Note: the PDK is modified. The flow below ran on ASAP7 with modified .lib files, in which the cells' delays, pin capacitances and power were randomly rescaled. The results are therefore not those of the original ASAP7. The other PDK files (.lef, .gds, wire RC) are unchanged.

## src/rtl/riscv_lsu.sv

```systemverilog
// Multicycle load/store unit: alignment check, word-port load extension and
// read-modify-write for sub-word stores. Misaligned accesses park the unit in HALT.
module riscv_lsu #(
  parameter int XLEN        = 32,
  parameter int LANES       = 4,
  parameter int MEM_LATENCY = 2
) (
  input  logic               clk,
  input  logic               rst_b,
  input  logic               req_valid,
  output logic               req_ready,
  input  logic               req_we,
  input  logic [1:0]         req_size,
  input  logic               req_unsigned,
  input  logic [XLEN-1:0]    req_addr,
  input  logic [XLEN-1:0]    req_wdata,
  output logic               resp_valid,
  output logic [XLEN-1:0]    resp_rdata,
  output logic               resp_misaligned,
  output logic [XLEN-1:0]    mem_addr,
  input  logic [8*LANES-1:0] mem_data_out,
  output logic [8*LANES-1:0] mem_data_in,
  output logic               mem_write_en,
  output logic               halted,
  output logic [2:0]         o_dbg_state
);

  if (LANES != 4) begin : g_bad_lanes
    $error("riscv_lsu: LANES must be 4");
  end
  if (XLEN != 8 * LANES) begin : g_bad_xlen
    $error("riscv_lsu: XLEN must equal 8*LANES");
  end
  if (MEM_LATENCY < 1) begin : g_bad_latency
    $error("riscv_lsu: MEM_LATENCY must be at least 1");
  end

  localparam int CW = (MEM_LATENCY > 1) ? $clog2(MEM_LATENCY) : 1;

  typedef enum logic [2:0] {
    S_IDLE    = 3'd0,
    S_RD_WAIT = 3'd1,
    S_WR_WAIT = 3'd2,
    S_RESP    = 3'd3,
    S_HALT    = 3'd4
  } state_t;

  // Handshake: a request is taken on a rising edge with req_valid && req_ready;
  // req_ready is high only in IDLE, and resp_valid is a single-cycle pulse in RESP.
  state_t            r_state;
  state_t            w_next_state;
  logic [CW-1:0]     r_cnt;
  logic              r_we;
  logic [1:0]        r_size;
  logic              r_unsigned;
  logic [1:0]        r_lane;
  logic [15:0]       r_wdata_lo;
  logic              r_mis;
  logic [XLEN-1:0]   r_rdata;
  logic [XLEN-1:0]   r_mem_addr;
  logic [XLEN-1:0]   r_mem_wdata;

  logic              w_misaligned;
  logic              w_last;
  logic              w_waiting;
  logic [7:0]        w_byte;
  logic [15:0]       w_half;
  logic [XLEN-1:0]   w_load;
  logic [XLEN-1:0]   w_merged;

  assign w_misaligned = (req_size == 2'd3) ||
                        ((req_size == 2'd1) && req_addr[0]) ||
                        ((req_size == 2'd2) && (req_addr[1:0] != 2'b00));
  assign w_waiting    = (r_state == S_RD_WAIT) || (r_state == S_WR_WAIT);
  assign w_last       = (r_cnt == CW'(MEM_LATENCY - 1));

  assign w_byte = mem_data_out[{r_lane, 3'b000} +: 8];
  assign w_half = mem_data_out[{r_lane[1], 4'b0000} +: 16];

  always_comb begin
    w_load = mem_data_out;
    case (r_size)
      2'd0:    w_load = {{(XLEN-8){~r_unsigned & w_byte[7]}}, w_byte};
      2'd1:    w_load = {{(XLEN-16){~r_unsigned & w_half[15]}}, w_half};
      default: w_load = mem_data_out;
    endcase
  end

  always_comb begin
    w_merged = mem_data_out;
    if (r_size == 2'd0) begin
      w_merged[{r_lane, 3'b000} +: 8] = r_wdata_lo[7:0];
    end else begin
      w_merged[{r_lane[1], 4'b0000} +: 16] = r_wdata_lo;
    end
  end

  always_ff @(posedge clk or negedge rst_b) begin
    if (!rst_b) begin
      r_state <= S_IDLE;
    end else begin
      r_state <= w_next_state;
    end
  end

  always_comb begin
    w_next_state = r_state;
    case (r_state)
      S_IDLE: begin
        if (req_valid) begin
          if (w_misaligned) begin
            w_next_state = S_RESP;
          end else if (req_we && (req_size == 2'd2)) begin
            w_next_state = S_WR_WAIT;
          end else begin
            w_next_state = S_RD_WAIT;
          end
        end
      end
      S_RD_WAIT: begin
        if (w_last) begin
          w_next_state = r_we ? S_WR_WAIT : S_RESP;
        end
      end
      S_WR_WAIT: begin
        if (w_last) begin
          w_next_state = S_RESP;
        end
      end
      S_RESP:  w_next_state = r_mis ? S_HALT : S_IDLE;
      S_HALT:  w_next_state = S_HALT;
      default: w_next_state = S_IDLE;
    endcase
  end

  always_ff @(posedge clk or negedge rst_b) begin
    if (!rst_b) begin
      r_cnt       <= '0;
      r_we        <= 1'b0;
      r_size      <= 2'd0;
      r_unsigned  <= 1'b0;
      r_lane      <= 2'd0;
      r_wdata_lo  <= '0;
      r_mis       <= 1'b0;
      r_rdata     <= '0;
      r_mem_addr  <= '0;
      r_mem_wdata <= '0;
    end else begin
      if (w_waiting && !w_last) begin
        r_cnt <= r_cnt + 1'b1;
      end else begin
        r_cnt <= '0;
      end
      case (r_state)
        S_IDLE: begin
          if (req_valid) begin
            r_we       <= req_we;
            r_size     <= req_size;
            r_unsigned <= req_unsigned;
            r_lane     <= req_addr[1:0];
            r_wdata_lo <= req_wdata[15:0];
            r_mis      <= w_misaligned;
            r_rdata    <= '0;
            // A rejected access leaves the memory port untouched.
            if (!w_misaligned) begin
              r_mem_addr <= {req_addr[XLEN-1:2], 2'b00};
              if (req_we && (req_size == 2'd2)) begin
                r_mem_wdata <= req_wdata;
              end
            end
          end
        end
        S_RD_WAIT: begin
          if (w_last) begin
            if (r_we) begin
              r_mem_wdata <= w_merged;
            end else begin
              r_rdata <= w_load;
            end
          end
        end
        default: ;
      endcase
    end
  end

  assign req_ready       = (r_state == S_IDLE);
  assign resp_valid      = (r_state == S_RESP);
  assign resp_misaligned = (r_state == S_RESP) && r_mis;
  assign resp_rdata      = r_rdata;
  assign mem_addr        = r_mem_addr;
  assign mem_data_in     = r_mem_wdata;
  assign mem_write_en    = (r_state == S_WR_WAIT) && w_last;
  assign halted          = (r_state == S_HALT);
  assign o_dbg_state     = r_state;

endmodule
```

## config.mk

```make
export PLATFORM = asap7
export DESIGN_NAME = riscv_lsu
export DESIGN_NICKNAME = d
export VERILOG_FILES = /design/src/rtl/riscv_lsu.sv
export SDC_FILE = /design/constraint.sdc
export NUM_CORES = 1
export LEC_CHECK = 0
export ABC_AREA = 1
export BUFFER_PORTS_ARGS = -buffer_cell BUFx3_ASAP7_75t_R
export CAP_MARGIN = 20
export CORE_ASPECT_RATIO = 1.1
export CORE_MARGIN = 1
export CORE_UTILIZATION = 46
export CORNER = TC
export CTS_BUF_LIST = BUFx4_ASAP7_75t_R BUFx8_ASAP7_75t_R
export DETAILED_ROUTE_END_ITERATION = 10
export PLACE_DENSITY_LB_ADDON = 0.08
export SYNTH_ARGS = -nofsm -noshare
export SYNTH_HDL_FRONTEND = slang
export SYNTH_SLANG_ARGS = --single-unit
export TC_NLDM_LIB_FILES = /design/modified/asap7sc7p5t_AO_RVT_TT_nldm_211120.lib /design/modified/asap7sc7p5t_INVBUF_RVT_TT_nldm_220122.lib /design/modified/asap7sc7p5t_OA_RVT_TT_nldm_211120.lib /design/modified/asap7sc7p5t_SIMPLE_RVT_TT_nldm_211120.lib /design/modified/asap7sc7p5t_SEQ_RVT_TT_nldm_220123.lib
```

## constraint.sdc

```tcl
# times in ps, capacitances in fF
create_clock -name clk -period 1090 [get_ports clk]
set_input_delay 163.5 -clock clk [delete_from_list [all_inputs] [get_ports clk]]
set_output_delay 163.5 -clock clk [all_outputs]
set_load 1 [all_outputs]
```

## asap7_excerpts/config.mk

```make
# Some lines of asap7/config.mk
# The design's config.mk overrides what is set with ?=.
export DONT_USE_CELLS          = *x1p*_ASAP7* *xp*_ASAP7*
export DONT_USE_CELLS          += SDF* ICG*
export IO_PLACER_H             ?= M4
export IO_PLACER_V             ?= M5
export MIN_ROUTING_LAYER       ?= M2
export MIN_CLK_ROUTING_LAYER   ?= M4
export MAX_ROUTING_LAYER       ?= M7
```

## asap7_excerpts/tech.lef

```lef
# Some lines of asap7/lef/asap7_tech_1x_201209.lef
LAYER M1
  TYPE ROUTING ;
  DIRECTION VERTICAL ;
  PITCH 0.036 ;
  WIDTH 0.018 ;
END M1
LAYER M2
  TYPE ROUTING ;
  DIRECTION HORIZONTAL ;
  WIDTH 0.018 ;
  PITCH 0.045 0.036 ;
END M2
LAYER M3
  TYPE ROUTING ;
  DIRECTION VERTICAL ;
  PITCH 0.036 ;
  WIDTH 0.018 ;
END M3
LAYER M4
  TYPE ROUTING ;
  DIRECTION HORIZONTAL ;
  PITCH 0.048 ;
  WIDTH 0.024 ;
END M4
LAYER M5
  TYPE ROUTING ;
  DIRECTION VERTICAL ;
  PITCH 0.048 ;
  WIDTH 0.024 ;
END M5
LAYER M6
  TYPE ROUTING ;
  DIRECTION HORIZONTAL ;
  PITCH 0.064 ;
  WIDTH 0.032 ;
END M6
LAYER M7
  TYPE ROUTING ;
  DIRECTION VERTICAL ;
  PITCH 0.064 ;
  WIDTH 0.032 ;
  TYPE ROUTING ;
  DIRECTION VERTICAL ;
END M7
# Some lines of asap7/lef/asap7sc7p5t_28_R_1x_220121a.lef
SITE asap7sc7p5t
  CLASS CORE ;
  SIZE 0.054 BY 0.270 ;
END asap7sc7p5t
```

## asap7_excerpts/setRC.tcl

```tcl
# Some lines of asap7/setRC.tcl
# kohm/um and fF/um, for estimates until the routed wires are extracted.
set_layer_rc -layer M2 -resistance 4.62311E-02 -capacitance 1.84542E-01
set_layer_rc -layer M3 -resistance 3.63251E-02 -capacitance 1.53955E-01
set_layer_rc -layer M4 -resistance 2.03083E-02 -capacitance 1.89434E-01
set_layer_rc -layer M5 -resistance 1.93005E-02 -capacitance 1.71593E-01
set_layer_rc -layer M6 -resistance 1.18619E-02 -capacitance 1.76146E-01
set_layer_rc -layer M7 -resistance 1.25311E-02 -capacitance 1.47030E-01
set_wire_rc -signal -resistance 3.23151E-02 -capacitance 1.73323E-01
set_wire_rc -clock -resistance 5.13971E-02 -capacitance 1.44549E-01
```

## asap7_excerpts/modified/cells.lib

```liberty
/* modified .lib (not the original values) */
/* An excerpt, not the whole library; the values are the modified ones that the flow read. It holds,
   for a selection of cell families, the type with the most instances after synthesis of run 1. Some
   cells of the worst setup path after synthesis of run 1 are included. Delay tables are given for
   some arcs of that path, cut to the rows and columns near its slews and loads. Where several
   tables fit an arc's edges, the slowest sets its delay; tables that set no delay on this path are
   left out. The other tables are samples, cut to their first index points. Units and nominal
   conditions, the same in each file, are given once. Other cells, attributes and tables are
   omitted. */
/* /design/modified/asap7sc7p5t_AO_RVT_TT_nldm_211120.lib (modified) */
library (asap7sc7p5t_AO_RVT_TT_nldm_211120) {
  delay_model : table_lookup;
  capacitive_load_unit (1,ff);
  leakage_power_unit : "1pW";
  time_unit : "1ps";
  voltage_unit : "1V";
  nom_voltage : 0.7;
  lu_table_template (delay_template_7x7_x1) {
    variable_1 : input_net_transition;
    variable_2 : total_output_net_capacitance;
  }
  power_lut_template (power_template_7x7_x1) {
    variable_1 : input_transition_time;
    variable_2 : total_output_net_capacitance;
  }
  cell (AO21x1_ASAP7_75t_R) {
    area : 0.08748;
    leakage_power () {
      value : 178.36;
    }
    pin (Y) {
      direction : output;
      function : "(A1 * A2) + (B)";
      timing () {
        related_pin : "A1";
        timing_sense : positive_unate;
        timing_type : combinational;
        cell_rise (delay_template_7x7_x1) {
          index_1 ("5, 10, 20");
          index_2 ("0.72, 1.44");
          values ( \
            "28.7767, 34.4249", \
            "30.6889, 36.3343", \
            "34.2012, 39.8526" \
          );
        }
      }
      internal_power () {
        related_pin : "B";
        when : "(!A1 * !A2)";
        rise_power (power_template_7x7_x1) {
          index_1 ("5, 10");
          index_2 ("0.72, 1.44");
          values ( \
            "0.116233, 0.120895", \
            "0.111449, 0.115848" \
          );
        }
      }
    }
    pin (A1) {
      direction : input;
      capacitance : 0.572706;
    }
    pin (A2) {
      direction : input;
      capacitance : 0.587121;
    }
    pin (B) {
      direction : input;
      capacitance : 0.587859;
    }
  }
}
/* /design/modified/asap7sc7p5t_INVBUF_RVT_TT_nldm_220122.lib (modified) */
library (asap7sc7p5t_INVBUF_RVT_TT_nldm_211120) {
  lu_table_template (delay_template_7x7_x1) {
    variable_1 : input_net_transition;
    variable_2 : total_output_net_capacitance;
  }
  cell (BUFx12f_ASAP7_75t_R) {
    area : 0.26244;
    pin (Y) {
      direction : output;
      function : "A";
      timing () {
        related_pin : "A";
        timing_sense : positive_unate;
        timing_type : combinational;
        cell_fall (delay_template_7x7_x1) {
          index_1 ("20, 40");
          index_2 ("5.76, 11.52");
          values ( \
            "27.0281, 29.9759", \
            "34.486, 37.5311" \
          );
        }
      }
    }
    pin (A) {
      direction : input;
      capacitance : 3.0926;
    }
  }
  cell (BUFx2_ASAP7_75t_R) {
    area : 0.0729;
    leakage_power () {
      value : 174.625;
    }
    pin (Y) {
      direction : output;
      function : "A";
    }
    pin (A) {
      direction : input;
      capacitance : 0.705248;
    }
  }
  cell (INVx1_ASAP7_75t_R) {
    area : 0.04374;
    leakage_power () {
      value : 103.341;
    }
    pin (Y) {
      direction : output;
      function : "!A";
      timing () {
        related_pin : "A";
        timing_sense : negative_unate;
        timing_type : combinational;
        cell_fall (delay_template_7x7_x1) {
          index_1 ("20, 40, 80");
          index_2 ("0.72, 1.44");
          values ( \
            "10.8135, 14.3105", \
            "14.1978, 19.0702", \
            "18.5725, 25.3782" \
          );
        }
      }
    }
    pin (A) {
      direction : input;
      capacitance : 0.756312;
    }
  }
  cell (INVx4_ASAP7_75t_R) {
    area : 0.08748;
    pin (Y) {
      direction : output;
      function : "!A";
      timing () {
        related_pin : "A";
        timing_sense : negative_unate;
        timing_type : combinational;
        cell_fall (delay_template_7x7_x1) {
          index_1 ("20, 40, 80, 160");
          index_2 ("2.88, 5.76, 11.52, 23.04");
          values ( \
            "10.3655, 13.9754, 19.5315, 29.6534", \
            "13.5757, 18.6234, 26.0987, 37.4394", \
            "17.6729, 24.6594, 35.0366, 50.1839", \
            "22.8134, 32.3749, 46.6587, 67.3202" \
          );
        }
      }
    }
    pin (A) {
      direction : input;
      capacitance : 2.85047;
    }
  }
}
/* /design/modified/asap7sc7p5t_OA_RVT_TT_nldm_211120.lib (modified) */
library (asap7sc7p5t_OA_RVT_TT_nldm_211120) {
  lu_table_template (delay_template_7x7_x1) {
    variable_1 : input_net_transition;
    variable_2 : total_output_net_capacitance;
  }
  power_lut_template (power_template_7x7_x1) {
    variable_1 : input_transition_time;
    variable_2 : total_output_net_capacitance;
  }
  cell (OAI21x1_ASAP7_75t_R) {
    area : 0.11664;
    leakage_power () {
      value : 212.929;
    }
    pin (Y) {
      direction : output;
      function : "(!A1 * !A2) + (!B)";
      timing () {
        related_pin : "B";
        timing_sense : negative_unate;
        timing_type : combinational;
        when : "(!A1 * A2)";
        cell_fall (delay_template_7x7_x1) {
          index_1 ("40, 80");
          index_2 ("2.88, 5.76, 11.52");
          values ( \
            "33.3331, 45.7314, 67.5346", \
            "43.8666, 60.0949, 85.2636" \
          );
        }
      }
      internal_power () {
        related_pin : "B";
        when : "(!A1 * A2)";
        rise_power (power_template_7x7_x1) {
          index_1 ("5, 10");
          index_2 ("0.72, 1.44");
          values ( \
            "0.350216, 0.353978", \
            "0.340015, 0.346828" \
          );
        }
      }
    }
    pin (A1) {
      direction : input;
      capacitance : 1.10128;
    }
    pin (A2) {
      direction : input;
      capacitance : 0.942972;
    }
    pin (B) {
      direction : input;
      capacitance : 1.23818;
    }
  }
}
/* /design/modified/asap7sc7p5t_SIMPLE_RVT_TT_nldm_211120.lib (modified) */
library (asap7sc7p5t_SIMPLE_RVT_TT_nldm_211120) {
  lu_table_template (delay_template_7x7_x1) {
    variable_1 : input_net_transition;
    variable_2 : total_output_net_capacitance;
  }
  cell (AND3x1_ASAP7_75t_R) {
    area : 0.08748;
    leakage_power () {
      value : 167.262;
    }
    pin (Y) {
      direction : output;
      function : "(A * B * C)";
      timing () {
        related_pin : "A";
        timing_sense : positive_unate;
        timing_type : combinational;
        cell_rise (delay_template_7x7_x1) {
          index_1 ("5, 10");
          index_2 ("0.72, 1.44, 2.88");
          values ( \
            "23.6555, 27.7404, 34.7265", \
            "25.0549, 29.191, 36.0968" \
          );
        }
      }
    }
    pin (A) {
      direction : input;
      capacitance : 0.583857;
    }
    pin (B) {
      direction : input;
      capacitance : 0.547485;
    }
    pin (C) {
      direction : input;
      capacitance : 0.546767;
    }
  }
  cell (NAND2x1_ASAP7_75t_R) {
    area : 0.08748;
    leakage_power () {
      value : 101.271;
    }
    pin (Y) {
      direction : output;
      function : "(!A) + (!B)";
      timing () {
        related_pin : "A";
        timing_sense : negative_unate;
        timing_type : combinational;
        cell_rise (delay_template_7x7_x1) {
          index_1 ("5, 10, 20");
          index_2 ("0.72, 1.44, 2.88");
          values ( \
            "15.1506, 19.4783, 27.9193", \
            "17.655, 22.1248, 30.5377", \
            "22.996, 27.3816, 35.8986" \
          );
        }
      }
    }
    pin (A) {
      direction : input;
      capacitance : 1.37635;
    }
    pin (B) {
      direction : input;
      capacitance : 1.37656;
    }
  }
  cell (NOR2x1_ASAP7_75t_R) {
    area : 0.08748;
    leakage_power () {
      value : 94.3722;
    }
    pin (Y) {
      direction : output;
      function : "(!A * !B)";
    }
    pin (A) {
      direction : input;
      capacitance : 1.41192;
    }
    pin (B) {
      direction : input;
      capacitance : 1.43422;
    }
  }
  cell (NOR2x2_ASAP7_75t_R) {
    area : 0.1458;
    pin (Y) {
      direction : output;
      function : "(!A * !B)";
      timing () {
        related_pin : "A";
        timing_sense : negative_unate;
        timing_type : combinational;
        cell_rise (delay_template_7x7_x1) {
          index_1 ("40, 80");
          index_2 ("1.44, 2.88");
          values ( \
            "22.4161, 27.7212", \
            "27.9732, 34.9939" \
          );
        }
      }
    }
    pin (A) {
      direction : input;
      capacitance : 2.72241;
    }
    pin (B) {
      direction : input;
      capacitance : 2.89167;
    }
  }
  cell (OR2x2_ASAP7_75t_R) {
    area : 0.08748;
    leakage_power () {
      value : 154.692;
    }
    pin (Y) {
      direction : output;
      function : "(A) + (B)";
      timing () {
        related_pin : "A";
        timing_sense : positive_unate;
        timing_type : combinational;
        cell_rise (delay_template_7x7_x1) {
          index_1 ("5, 10");
          index_2 ("1.44, 2.88, 5.76");
          values ( \
            "25.6054, 30.2744, 38.6266", \
            "28.0469, 32.7379, 41.094" \
          );
        }
      }
    }
    pin (A) {
      direction : input;
      capacitance : 0.714471;
    }
    pin (B) {
      direction : input;
      capacitance : 0.734277;
    }
  }
  cell (TIEHIx1_ASAP7_75t_R) {
    area : 0.04374;
    leakage_power () {
      value : 1.61337;
    }
    pin (H) {
      direction : output;
      function : "1";
    }
  }
}
/* /design/modified/asap7sc7p5t_SEQ_RVT_TT_nldm_220123.lib (modified) */
library (asap7sc7p5t_SEQ_RVT_TT_nldm_220123) {
  lu_table_template (delay_template_7x7) {
    variable_1 : input_net_transition;
    variable_2 : total_output_net_capacitance;
  }
  power_lut_template (passive_power_template_7x1) {
    variable_1 : input_transition_time;
  }
  cell (DFFASRHQNx1_ASAP7_75t_R) {
    area : 0.37908;
    leakage_power () {
      value : 378.007;
    }
    pin (QN) {
      direction : output;
      function : "IQN";
      timing () {
        related_pin : "CLK";
        timing_sense : non_unate;
        timing_type : rising_edge;
        cell_rise (delay_template_7x7) {
          index_1 ("5, 10");
          index_2 ("0.72, 1.44");
          values ( \
            "78.4676, 86.4031", \
            "81.1064, 89.0393" \
          );
        }
      }
    }
    pin (CLK) {
      direction : input;
      capacitance : 0.560108;
      internal_power () {
        when : "(!D * !RESETN * !SETN * !QN)";
        rise_power (passive_power_template_7x1) {
          index_1 ("5, 10");
          values ( \
            "0.328427, 0.324853" \
          );
        }
      }
    }
    pin (D) {
      direction : input;
      capacitance : 0.679632;
    }
    pin (RESETN) {
      direction : input;
      capacitance : 0.895146;
    }
    pin (SETN) {
      direction : input;
      capacitance : 1.30613;
    }
    ff (IQN,IQNN) {
      clear : "!SETN";
      clocked_on : "CLK";
      next_state : "!D";
      preset : "!RESETN";
    }
  }
}
```

(results with the modified .lib)
; ---- Use of the excerpt's cells after synthesis of run 1
[synth_cell_usage]
columns = lib_cell, n, total_area_um2
row1 = OAI21x1, 236, 27.527
row2 = INVx1, 205, 8.967
row3 = DFFASRHQNx1, 121, 45.869
row4 = AO21x1, 119, 10.410
row5 = AND3x1, 82, 7.173
row6 = NAND2x1, 61, 5.336
row7 = BUFx2, 55, 4.010
row8 = NOR2x1, 48, 4.199
row9 = OR2x2, 32, 2.799
row10 = BUFx12f, 7, 1.837
row11 = INVx4, 2, 0.175
row12 = NOR2x2, 1, 0.146
row13 = TIEHIx1, 1, 0.044
row14 = other types (14), 86, 9.200
row15 = total, 1056, 127.692

; ---- Slew, load and delay along the worst setup path after synthesis of run 1
; OpenSTA, ideal clock, no wires.
[synth_path_start]
path_kind = input port to flip-flop
port_arrival_ps = 163.5
[synth_path_arcs]
columns = lib_cell, arc, edge_in_out, input_slew_ps, load_cap_fF, cell_delay_ps, out_arrival_ps
row1 = OAI21x1, A2 to Y, fall to rise, 0.0, 1.30, 15.0, 178.5
row2 = INVx1, A to Y, rise to fall, 24.8, 1.09, 13.6, 192.1
row3 = OAI21x1, A1 to Y, fall to rise, 14.5, 2.61, 27.7, 219.8
row4 = OAI21x1, B to Y, rise to fall, 40.7, 7.01, 50.7, 270.5
row5 = NOR2x2, A to Y, fall to rise, 69.1, 2.85, 32.9, 303.4
row6 = INVx4, A to Y, rise to fall, 43.4, 11.44, 26.8, 330.1
row7 = BUFx12f, A to Y, fall to fall, 30.5, 10.86, 33.6, 363.7
row8 = OAI21x1, A1 to Y, fall to rise, 15.5, 0.68, 17.8, 381.5
[synth_capture]
t_arrival_ps = 381.5
required_time_ps = 1046.5
path_slack_ps = 665.0

(results with the modified .lib)
==> flow_summary_export.csv, run 1 <==
group,metric,value,unit
status,status,"finished, final reports clean",
routing,via_per_inst,6.71,
floorplan,rows,64,
floorplan,coreArea,273,um^2
clocking,ctsHtreeMaxLevel,4,
global_routing,grt_max_degree,94,
global_routing,use_m2,0.254,
setup_path,r2r_end,"mem_data_in[23]$_DFFE_PN0P_",
setup_path,cp-startpoint,"o_dbg_state[0]$_DFFE_PN0P_",
clocking,cts-root-buf,"BUFx4",
global_routing,busiest_layer,"M2",
global_routing,gr-usage-all-layers,0.107,
timing,rsz0062_at_grt,"false",
timing,max-slew-margin-rel,0.136,
clocking,clk_latency,112,ps
floorplan,die_w,17.9,um
routing,m4_wirelength,281,um
setup_path,crit_end,"mem_data_in[23]$_DFFE_PN0P_",
power,total_power,0.000322,W
setup_path,slowest_stage,"DFFASRHQNx1",
setup_path,cp.arrival,687,ps
logic_synthesis,synth.most_common_cell,"OAI21x1",
clocking,clk_pin_slew,22,ps
global_routing,gr-usage-m3,0.213,
logic_synthesis,syn-cell-area,128,um^2
finish,syn_to_final_growth,19.1,%
timing,slew_viol_final,0,
logic_synthesis,synthFlopType,"DFFASRHQNx1",
routing,num_vias,9870,
floorplan,die_area,348,um^2
routing,drtPass1Iterations,4,
logic_synthesis,avgSynthCellArea,0.121,um^2
logic_synthesis,yosysSeqAreaShare,0.359,
timing,clock.fmax,1.63,GHz
finish,drive_above_1_share,0.251,
clocking,cts_sinks,121,
timing,hold_violations,0,
logic_synthesis,yosysWarnings,1,
setup_path,critPathLaunchType,"register",
power,power_leakage,199,nW
routing,antenna_left,0,
setup_path,r2r_slack,477,ps
finish,nNetsFinal,1436,
global_routing,grt.overflow.total,0,
power,power_density,2120,nW/um^2
routing,drc_errors,0,
timing,fin_tns_setup,0,ps
routing,wl,3050,um
power,vdd_drop_max,1.35,mV
logic_synthesis,synth_top_cell_by_area,"DFFASRHQNx1",
timing,finalCritPeriodShare,0.562,
clocking,postCtsSetupBuffers,0,
floorplan,start_util,0.467,
clocking,ctsResizeCount,0,
placement,gp_congestion,0.562,
worst_hold_path,hp-class,"in -> async",
setup_path,cp_max_fo,69,
timing,period_minus_slack,613,ps
setup_path,worstRegToRegCells,8,
routing,wl_m3,1500,um
routing,drt-m2-wl,1180,um
floorplan,fp.dieH,19.5,um
logic_synthesis,synthTopCellsByArea,"DFFASRHQNx1, OAI21x1, AO21x1, INVx1, AND3x1",
logic_synthesis,synthArstFlopShare,1.00,
logic_synthesis,ys_types,27,
global_routing,m4_usage,0.0305,
placement,port_buffers,204,
finish,antenna_cells,0,
timing,setup_viol,0,
setup_path,end_kind,"register",
logic_synthesis,syn_inst,1056,
flow_run,drv_cap,0,
clocking,numCtsBuffers,17,
timing,max_slew.worst_pin.slew,276,ps
logic_synthesis,ys_ff_latch,121,
setup_path,critPathKind,"reg -> reg",
setup_path,cpMostUsedCell,"OAI21x1",
setup_path,path_cells,"INVx3, AND3x4, AND2x4, OAI21x1, BUFx3, NOR2x2, INVx4, OAI21x1",
setup_path,max_stage_delay,134,ps
placement,dp_hpwl,2300,um
global_routing,grt_pass1_wl,4760,um
setup_path,cp.required,1164,ps
clocking,hold_buffers,0,
routing,wl_per_cell,2.07,um
clocking,cts_tree,"built",
logic_synthesis,synth_top_area_frac,0.359,
floorplan,top_level_ports,207,
setup_path,timing.rr.start,"o_dbg_state[0]$_DFFE_PN0P_",
timing,clock_skew,7.65,ps
routing,first_iter_violations,200,
clocking,clockBufferDepth,2,
logic_synthesis,synth_common_cells,"OAI21x1, INVx1, DFFASRHQNx1",
global_routing,grt_pass1_vias,8912,
==> kinds of logic (layout without fill, tap and decap cells) <==
| kind of cell | Yosys count | count (layout) | share of synthesized area |
|---|---|---|---|
| compound gates | 371 | 371 | 0.315 |
| simple gates | 273 | 273 | 0.191 |
| flops | 121 | 121 | 0.359 |
| buf+inv | 289 | 456 | 0.134 |
| other cells | 2 | 123 | 0.000685 |
==> power by group <==
part / internal [W] / switching [W]
Combinational: 0.0000230 / 0.0000191
Clock: 0.000115 / 0.0000606
Sequential: 0.000104 / 0
==> worst max-delay path: cells and delay by family, from the launching register on <==
family          cells  cell delay [ps]
flops               1              134
buf+inv             3              148
compound gates      2               54
simple gates        3              187
==> placed cells by master, fill, tap and decap left out <==
cell type    synthesis  routed
TIELOx1              1       2
AO21x1             119     119
AND2x2              43      43
AND3x4               3       3
OAI21x1            236     236
AOI21x1              1       1
INVx3                1       4
AND4x1               1       1
BUFx8                0      17
AOI211x1             8       8
TIEHIx1              1     121
DFFASRHQNx1        121     121
BUFx4                1       4
INVx5                0       1
AND3x1              82      82
AND2x4               2       2
OA21x2               5       5
NOR2x1              48      48
INVx1              205     204
NAND2x1             61      61
BUFx3                8     211
BUFx6f               7       3
NOR2x2               1       1
BUFx5                0       1
OR2x2               32      32
OAI22x1              2       2
INVx2                3       8
INVx4                2       3
==> worst min-delay path by stage <==
stage / cells after the start / startpoint / slack [ps] / end
2_1_floorplan: 1 / r_mis$_DFFE_PN0P_ / 96 / r_mis$_DFFE_PN0P_
3_3_place_gp: 1 / r_mis$_DFFE_PN0P_ / 100 / r_mis$_DFFE_PN0P_
3_5_place_dp: 1 / r_mis$_DFFE_PN0P_ / 100 / r_mis$_DFFE_PN0P_
4_1_cts: 1 / rst_b / 40 / mem_addr[23]$_DFFE_PN0P_
5_1_grt: 1 / rst_b / 35 / mem_addr[28]$_DFFE_PN0P_
6_report: 1 / rst_b / 40 / mem_addr[23]$_DFFE_PN0P_
==> final cells by class <==
cell class / count / area (um^2)
sequential: 121 / 45.9
multi-input combinational: 644 / 64.7
clock inverter: 9 / 0.627
fill: 1632 / 121
timing repair buffer: 215 / 19.0
clock buffer: 21 / 3.38
inverter: 211 / 9.42
tie: 123 / 5.38
tap: 128 / 3.73
==> flip-flops by register name, summed over array words and instances, names as in the netlist, 2 cells and up <==
signal,flops
o_dbg_state,3
mem_data_in,32
r_lane,2
r_wdata_lo,16
mem_addr,30
resp_rdata,32
r_size,2
==> through the flow <==
stage,utilization,worst slack [ps],cells,hold WS [ps],instance area (um^2)
after floorplan,-,665,1177,96.3,133
after global placement,0.542,496,1442,99.7,148
after detailed placement,0.542,486,1442,100,148
after CTS,0.556,475,1472,39.6,152
after global routing,0.556,457,1472,35.1,152
final,0.556,477,1472,40.2,152
==> layer usage <==
metal	vias to the layer above	part of all wire
M6	0	0
M2	5398	0.39
M5	0	0.032
M1	3785	-
M7	-	0
M4	115	0.092
M3	572	0.49
No activity file was read; power rests on OpenSTA's default activity.
==> inputs of run 2 (changes only) <==
==> constraint.sdc (replaced) <==
# times in ps, capacitances in fF
create_clock -name clk -period 530 [get_ports clk]
set_input_delay 79.5 -clock clk [delete_from_list [all_inputs] [get_ports clk]]
set_output_delay 79.5 -clock clk [all_outputs]
set_load 1 [all_outputs]
(results with the modified .lib)
==> run 2 against run 1 <==
  * Power rose by 120%
  * First-iteration DRC count fell by 1.0%
  * Highest routed layer unchanged
  * Final area rose by 3.5%
  * Flip-flop and latch count did not move
  * Cell count rose by 3.8%
  * Clock power rose by 130%
  * Global-route usage rose by 0.33 points
  * Wire length rose by 3.0%
  * Sequential power rose by 110%
  * Fmax rose by 24%
  * Non-clock buffer count rose by 54
==> flow_summary_export.csv, run 2 (synthesized netlist as in run 1, its figures left out) <==
group,metric,value,unit
placement,gp_congestion,0.556,
clocking,cts_sinks,121,
floorplan,die_w,17.9,um
setup_path,cp.required,607,ps
timing,period_minus_slack,494,ps
timing,finalCritPeriodShare,0.932,
timing,hold_violations,0,
finish,finalNonFillerCells,1528,
flow_run,drv_cap,0,
global_routing,busiest_layer,"M2",
clocking,clk_pin_slew,24,ps
global_routing,m4_usage,0.0284,
clocking,postCtsSetupBuffers,0,
placement,port_buffers,204,
setup_path,end_kind,"register",
setup_path,cp.arrival,571,ps
timing,fin_tns_setup,0,ps
clocking,numCtsBuffers,17,
floorplan,coreArea,273,um^2
clocking,cts-root-buf,"BUFx4",
power,power_leakage,209,nW
finish,drive_above_1_share,0.281,
clocking,ctsHtreeMaxLevel,4,
clocking,hold_buffers,43,
finish,syn_to_final_growth,23.3,%
worst_hold_path,hp-class,"in -> reg",
finish,nNetsFinal,1490,
status,status,"finished, final reports clean",
timing,slew_viol_final,0,
routing,antenna_left,0,
timing,rsz0062_at_grt,"false",
setup_path,critPathKind,"reg -> reg",
floorplan,die_area,348,um^2
power,vdd_drop_max,2.80,mV
global_routing,grt.overflow.total,0,
finish,final_common_cell,"OAI21x1",
timing,clock_skew,8.18,ps
global_routing,grt_pass1_vias,9073,
timing,max-slew-margin-rel,0.0896,
floorplan,start_util,0.467,
setup_path,critPathLaunchType,"register",
finish,final_cell_mix,"OAI21x1, BUFx3, INVx1, DFFASRHQNx1, TIEHIx1",
clocking,cts_tree,"built",
global_routing,gr-usage-all-layers,0.110,
global_routing,use_m2,0.268,
floorplan,fp.dieH,19.5,um
global_routing,grt_max_degree,68,
setup_path,cp_max_fo,35,
routing,drc_errors,0,
routing,num_vias,10100,
clocking,clockBufferDepth,2,
clocking,clk_latency,113,ps
finish,antenna_cells,0,
power,power_density,4530,nW/um^2
finish,final_util,0.576,
placement,dp_hpwl,2390,um
routing,drtPass1Iterations,4,
routing,via_per_inst,6.60,
global_routing,grt_pass1_wl,4910,um
floorplan,rows,64,
timing,clock.fmax,2.02,GHz
routing,wl_per_cell,2.06,um
placement,place_inst,1453,
routing,wl,3150,um
timing,setup_viol,0,
clocking,ctsResizeCount,0,
timing,max_slew.worst_pin.slew,291,ps
global_routing,gr-usage-m3,0.217,
routing,first_iter_violations,198,
floorplan,top_level_ports,207,
-- run 2: cell types whose count changed in the layout (fill, tap and decap cells not counted), sizes merged --
cell,previous run,this run
BUF,236,294
INV,220,218
-- run 2: path summary, 6_finish.rpt --
kind,start,to,slack (ps),cells after the start
max,r_lane[0]$_DFFE_PN0P_,resp_rdata[30]$_DFFE_PN0P_,36,7
min,req_addr[1],r_lane[1]$_DFFE_PN0P_,8,3
max reg2reg,r_lane[0]$_DFFE_PN0P_,resp_rdata[30]$_DFFE_PN0P_,36,7
min reg2reg,resp_rdata[24]$_DFFE_PN0P_,resp_rdata[24]$_DFFE_PN0P_,99,3
max in group asynchronous,rst_b,r_wdata_lo[7]$_DFFE_PN0P_,346,4
min in group asynchronous,rst_b,mem_addr[25]$_DFFE_PN0P_,16,3
-- run 2: area by class of cell --
type                    instances  area [um^2]
fillers                      1571          116
multi-input cells             644         64.7
flip-flops and latches        121         45.9
repair buffers                269         23.8
inverters                     211         9.42
tie cells                     123         5.38
clock buffers                  25         4.01
well taps                     128         3.73
clock inverters                 7        0.496
-- run 2: power by group --
group | internal [W] | switching (W) | total (W) | leakage, nW
combinational | 0.0000553 | 0.0000413 | 0.0000968 | 175
sequential | 0.000214 | 0 | 0.000214 | 25.9
clock | 0.000276 | 0.000126 | 0.000403 | 7.91
total | 0.000545 | 0.000168 | 0.000713 | 209
-- run 2: per-layer routing --
| metal | wire length, um | vias up |
|---|---|---|
| M1 | - | 3895 |
| M2 | 1200 | 5462 |
| M3 | 1550 | 624 |
| M4 | 295 | 110 |
| M5 | 99 | 0 |
| M6 | 0 | 0 |
| M7 | 0 | - |
-- run 2: stage by stage --
stage | worst slack (ps) | area, um^2 | total power (W) | hold WS [ps]
after detailed placement | 50.7 | 150 | 0.000308 | 101
after global routing | 16.8 | 157 | 0.000729 | 1.07
final | 36.1 | 157 | 0.000713 | 8.46
after CTS | 40.1 | 157 | 0.000717 | 3.27
after global placement | 52.6 | 150 | 0.000308 | 100
after floorplan | 111 | 133 | 0.000262 | 47.1
-- run 2: critical path, stage by stage, from the launching register on --
cell         delay [ps]
DFFASRHQNx1         138
INVx4                63
AND3x4               59
OAI21x1              29
AND3x1               83
OAI21x1              40
INVx1                18
OAI21x1              20
==> inputs of run 3 (changes only) <==
--- a/config.mk
+++ b/config.mk
@@ -10,7 +10,7 @@
 export CAP_MARGIN = 20
 export CORE_ASPECT_RATIO = 1.1
 export CORE_MARGIN = 1
-export CORE_UTILIZATION = 46
+export CORE_UTILIZATION = 34
 export CORNER = TC
 export CTS_BUF_LIST = BUFx4_ASAP7_75t_R BUFx8_ASAP7_75t_R
 export DETAILED_ROUTE_END_ITERATION = 10
==> constraint.sdc (replaced) <==
# times in ps, capacitances in fF
create_clock -name clk -period 610 [get_ports clk]
set_input_delay 91.5 -clock clk [delete_from_list [all_inputs] [get_ports clk]]
set_output_delay 91.5 -clock clk [all_outputs]
set_load 1 [all_outputs]
(results with the modified .lib)
==> run 3 against run 2 <==
  * Clock power down 19%
  * Count of clock-buffer cells in the layout decreased by 5
  * Cell count grew 0.92%
  * Wire length up 12%
  * Global-route usage down 1.5 points
  * Non-clock buffer count shrank 6
  * Fmax is 4.3% lower
  * First-iteration DRC count decreased by 1.5%
  * Sequential power is 14% lower
  * Power decreased by 16%
  * Register-to-register slack better by 58 ps
==> flow_summary_export.csv, run 3 (synthesized netlist as in run 1, its figures left out) <==
group,metric,value,unit
status,status,"finished, final reports clean",
clocking,hold_buffers,30,
timing,clock.fmax,1.94,GHz
timing,setup_viol,0,
finish,drive_above_1_share,0.278,
power,power_density,3810,nW/um^2
power,switching_share,0.257,
floorplan,die_w,20.5,um
routing,num_vias,10100,
clocking,numCtsBuffers,17,
timing,hold_violations,0,
placement,gp_congestion,0.549,
timing,setup_ws,93.9,ps
setup_path,end_kind,"register",
clocking,cts-root-buf,"BUFx4",
finish,nNetsFinal,1484,
setup_path,r2r_slack,94,ps
floorplan,top_level_ports,207,
setup_path,cp.required,691,ps
placement,dp_hpwl,2650,um
timing,finalCritPeriodShare,0.846,
clocking,clk_latency,117,ps
global_routing,grt_pass1_vias,9218,
clocking,ctsResizeCount,0,
finish,final_common_cell,"OAI21x1",
worst_hold_path,hp-class,"in -> reg",
routing,wl,3530,um
setup_path,r2r_end,"mem_data_in[27]$_DFFE_PN0P_",
routing,drtPass1Iterations,4,
setup_path,cp.arrival,598,ps
clocking,ctsHtreeMaxLevel,4,
routing,via_per_inst,6.56,
clocking,cts_sinks,121,
clocking,clockBufferDepth,2,
power,vdd_drop_max,2.00,mV
timing,clock_skew,7.87,ps
floorplan,coreArea,368,um^2
power,p_comb_frac,0.141,
routing,first_iter_violations,195,
timing,max-slew-margin-rel,0.204,
setup_path,cp_max_fo,32,
floorplan,fp.dieH,22.3,um
floorplan,rows,74,
routing,drc_errors,0,
timing,slew_viol_final,0,
clocking,clk_pin_slew,23,ps
floorplan,die_area,457,um^2
finish,final_cell_mix,"OAI21x1, BUFx3, INVx1, DFFASRHQNx1, TIEHIx1",
routing,wl_per_cell,2.29,um
setup_path,timing.rr.start,"o_dbg_state[0]$_DFFE_PN0P_",
global_routing,grt_pass1_wl,5370,um
placement,pre_cts_ws,114,ps
setup_path,critPathKind,"reg -> reg",
setup_path,crit_end,"mem_data_in[27]$_DFFE_PN0P_",
routing,antenna_left,0,
global_routing,grt.overflow.total,0,
setup_path,critPathLaunchType,"register",
power,seqPwrFrac,0.311,
timing,max_slew.worst_pin.slew,255,ps
global_routing,gr-usage-all-layers,0.0952,
power,p_sw,0.000154,W
timing,period_minus_slack,516,ps
finish,syn_to_final_growth,22.7,%
clocking,postCtsSetupBuffers,0,
power,power_leakage,205,nW
worst_hold_path,min-delay-start,"req_wdata[10]",
flow_run,drv_cap,0,
timing,fin_tns_setup,0,ps
timing,rsz0062_at_grt,"false",
power,p_clk_frac,0.548,
power,total_power,0.000597,W
floorplan,start_util,0.347,
power,intPower,0.000443,W
setup_path,worstRegToRegCells,6,
setup_path,cp-startpoint,"o_dbg_state[0]$_DFFE_PN0P_",
global_routing,grt_max_degree,72,
finish,antenna_cells,0,
worst_hold_path,worstHoldPathCells,2,
clocking,cts_tree,"built",
placement,port_buffers,204,
-- run 3: final cells by class --
class	count	area [um^2]
multi-input combinational	644	64.7
clock buffer	20	3.35
tap	148	4.32
fill	2109	211
clock inverter	12	0.904
inverter	211	9.42
timing repair buffer	263	22.8
tie	123	5.38
sequential	121	45.9
-- run 3: power groups by stage --
stage	clock [W]	sequential, W	combinational (W)
CTS	0.000332	0.000185	0.0000829
global route	0.000340	0.000185	0.0000881
detailed placement	0	0.000192	0.0000769
global placement	0	0.000192	0.0000770
floorplan	0	0.000192	0.0000358
finish	0.000327	0.000185	0.0000844
-- run 3: routing by layer --
metal / routed length [um] / global-route usage / up-vias
M1: - / - / 3883
M2: 1440 / 0.225 / 5664
M3: 1680 / 0.185 / 465
M4: 291 / 0.0300 / 110
M5: 118 / 0.0278 / 0
M6: 0 / 0 / 0
M7: 0 / 0 / -
-- run 3: how the worst min path moves through the flow --
| stage | end |
|---|---|
| after CTS | mem_addr[12]$_DFFE_PN0P_ |
| after global routing | r_wdata_lo[10]$_DFFE_PN0P_ |
| final | r_wdata_lo[10]$_DFFE_PN0P_ |
| after global placement | resp_rdata[28]$_DFFE_PN0P_ |
| after floorplan | mem_addr[10]$_DFFE_PN0P_ |
| after detailed placement | resp_rdata[17]$_DFFE_PN0P_ |
-- run 3: stage by stage --
step | hold WS, ps | utilization | std cells | instance area (um^2)
floorplan | 59.1 | - | 1177 | 133
global placement | 101 | 0.406 | 1469 | 149
detailed placement | 101 | 0.406 | 1469 | 149
CTS | 0.00783 | 0.424 | 1531 | 156
global route | 0.706 | 0.426 | 1542 | 157
finish | 8.82 | 0.426 | 1542 | 157
-- run 3: critical path, stage by stage, from the launching register on --
cell         delay (ps)
DFFASRHQNx1         133
AND3x1               95
INVx2                26
OAI21x1              50
BUFx3                84
OAI21x1              37
OAI21x1              19
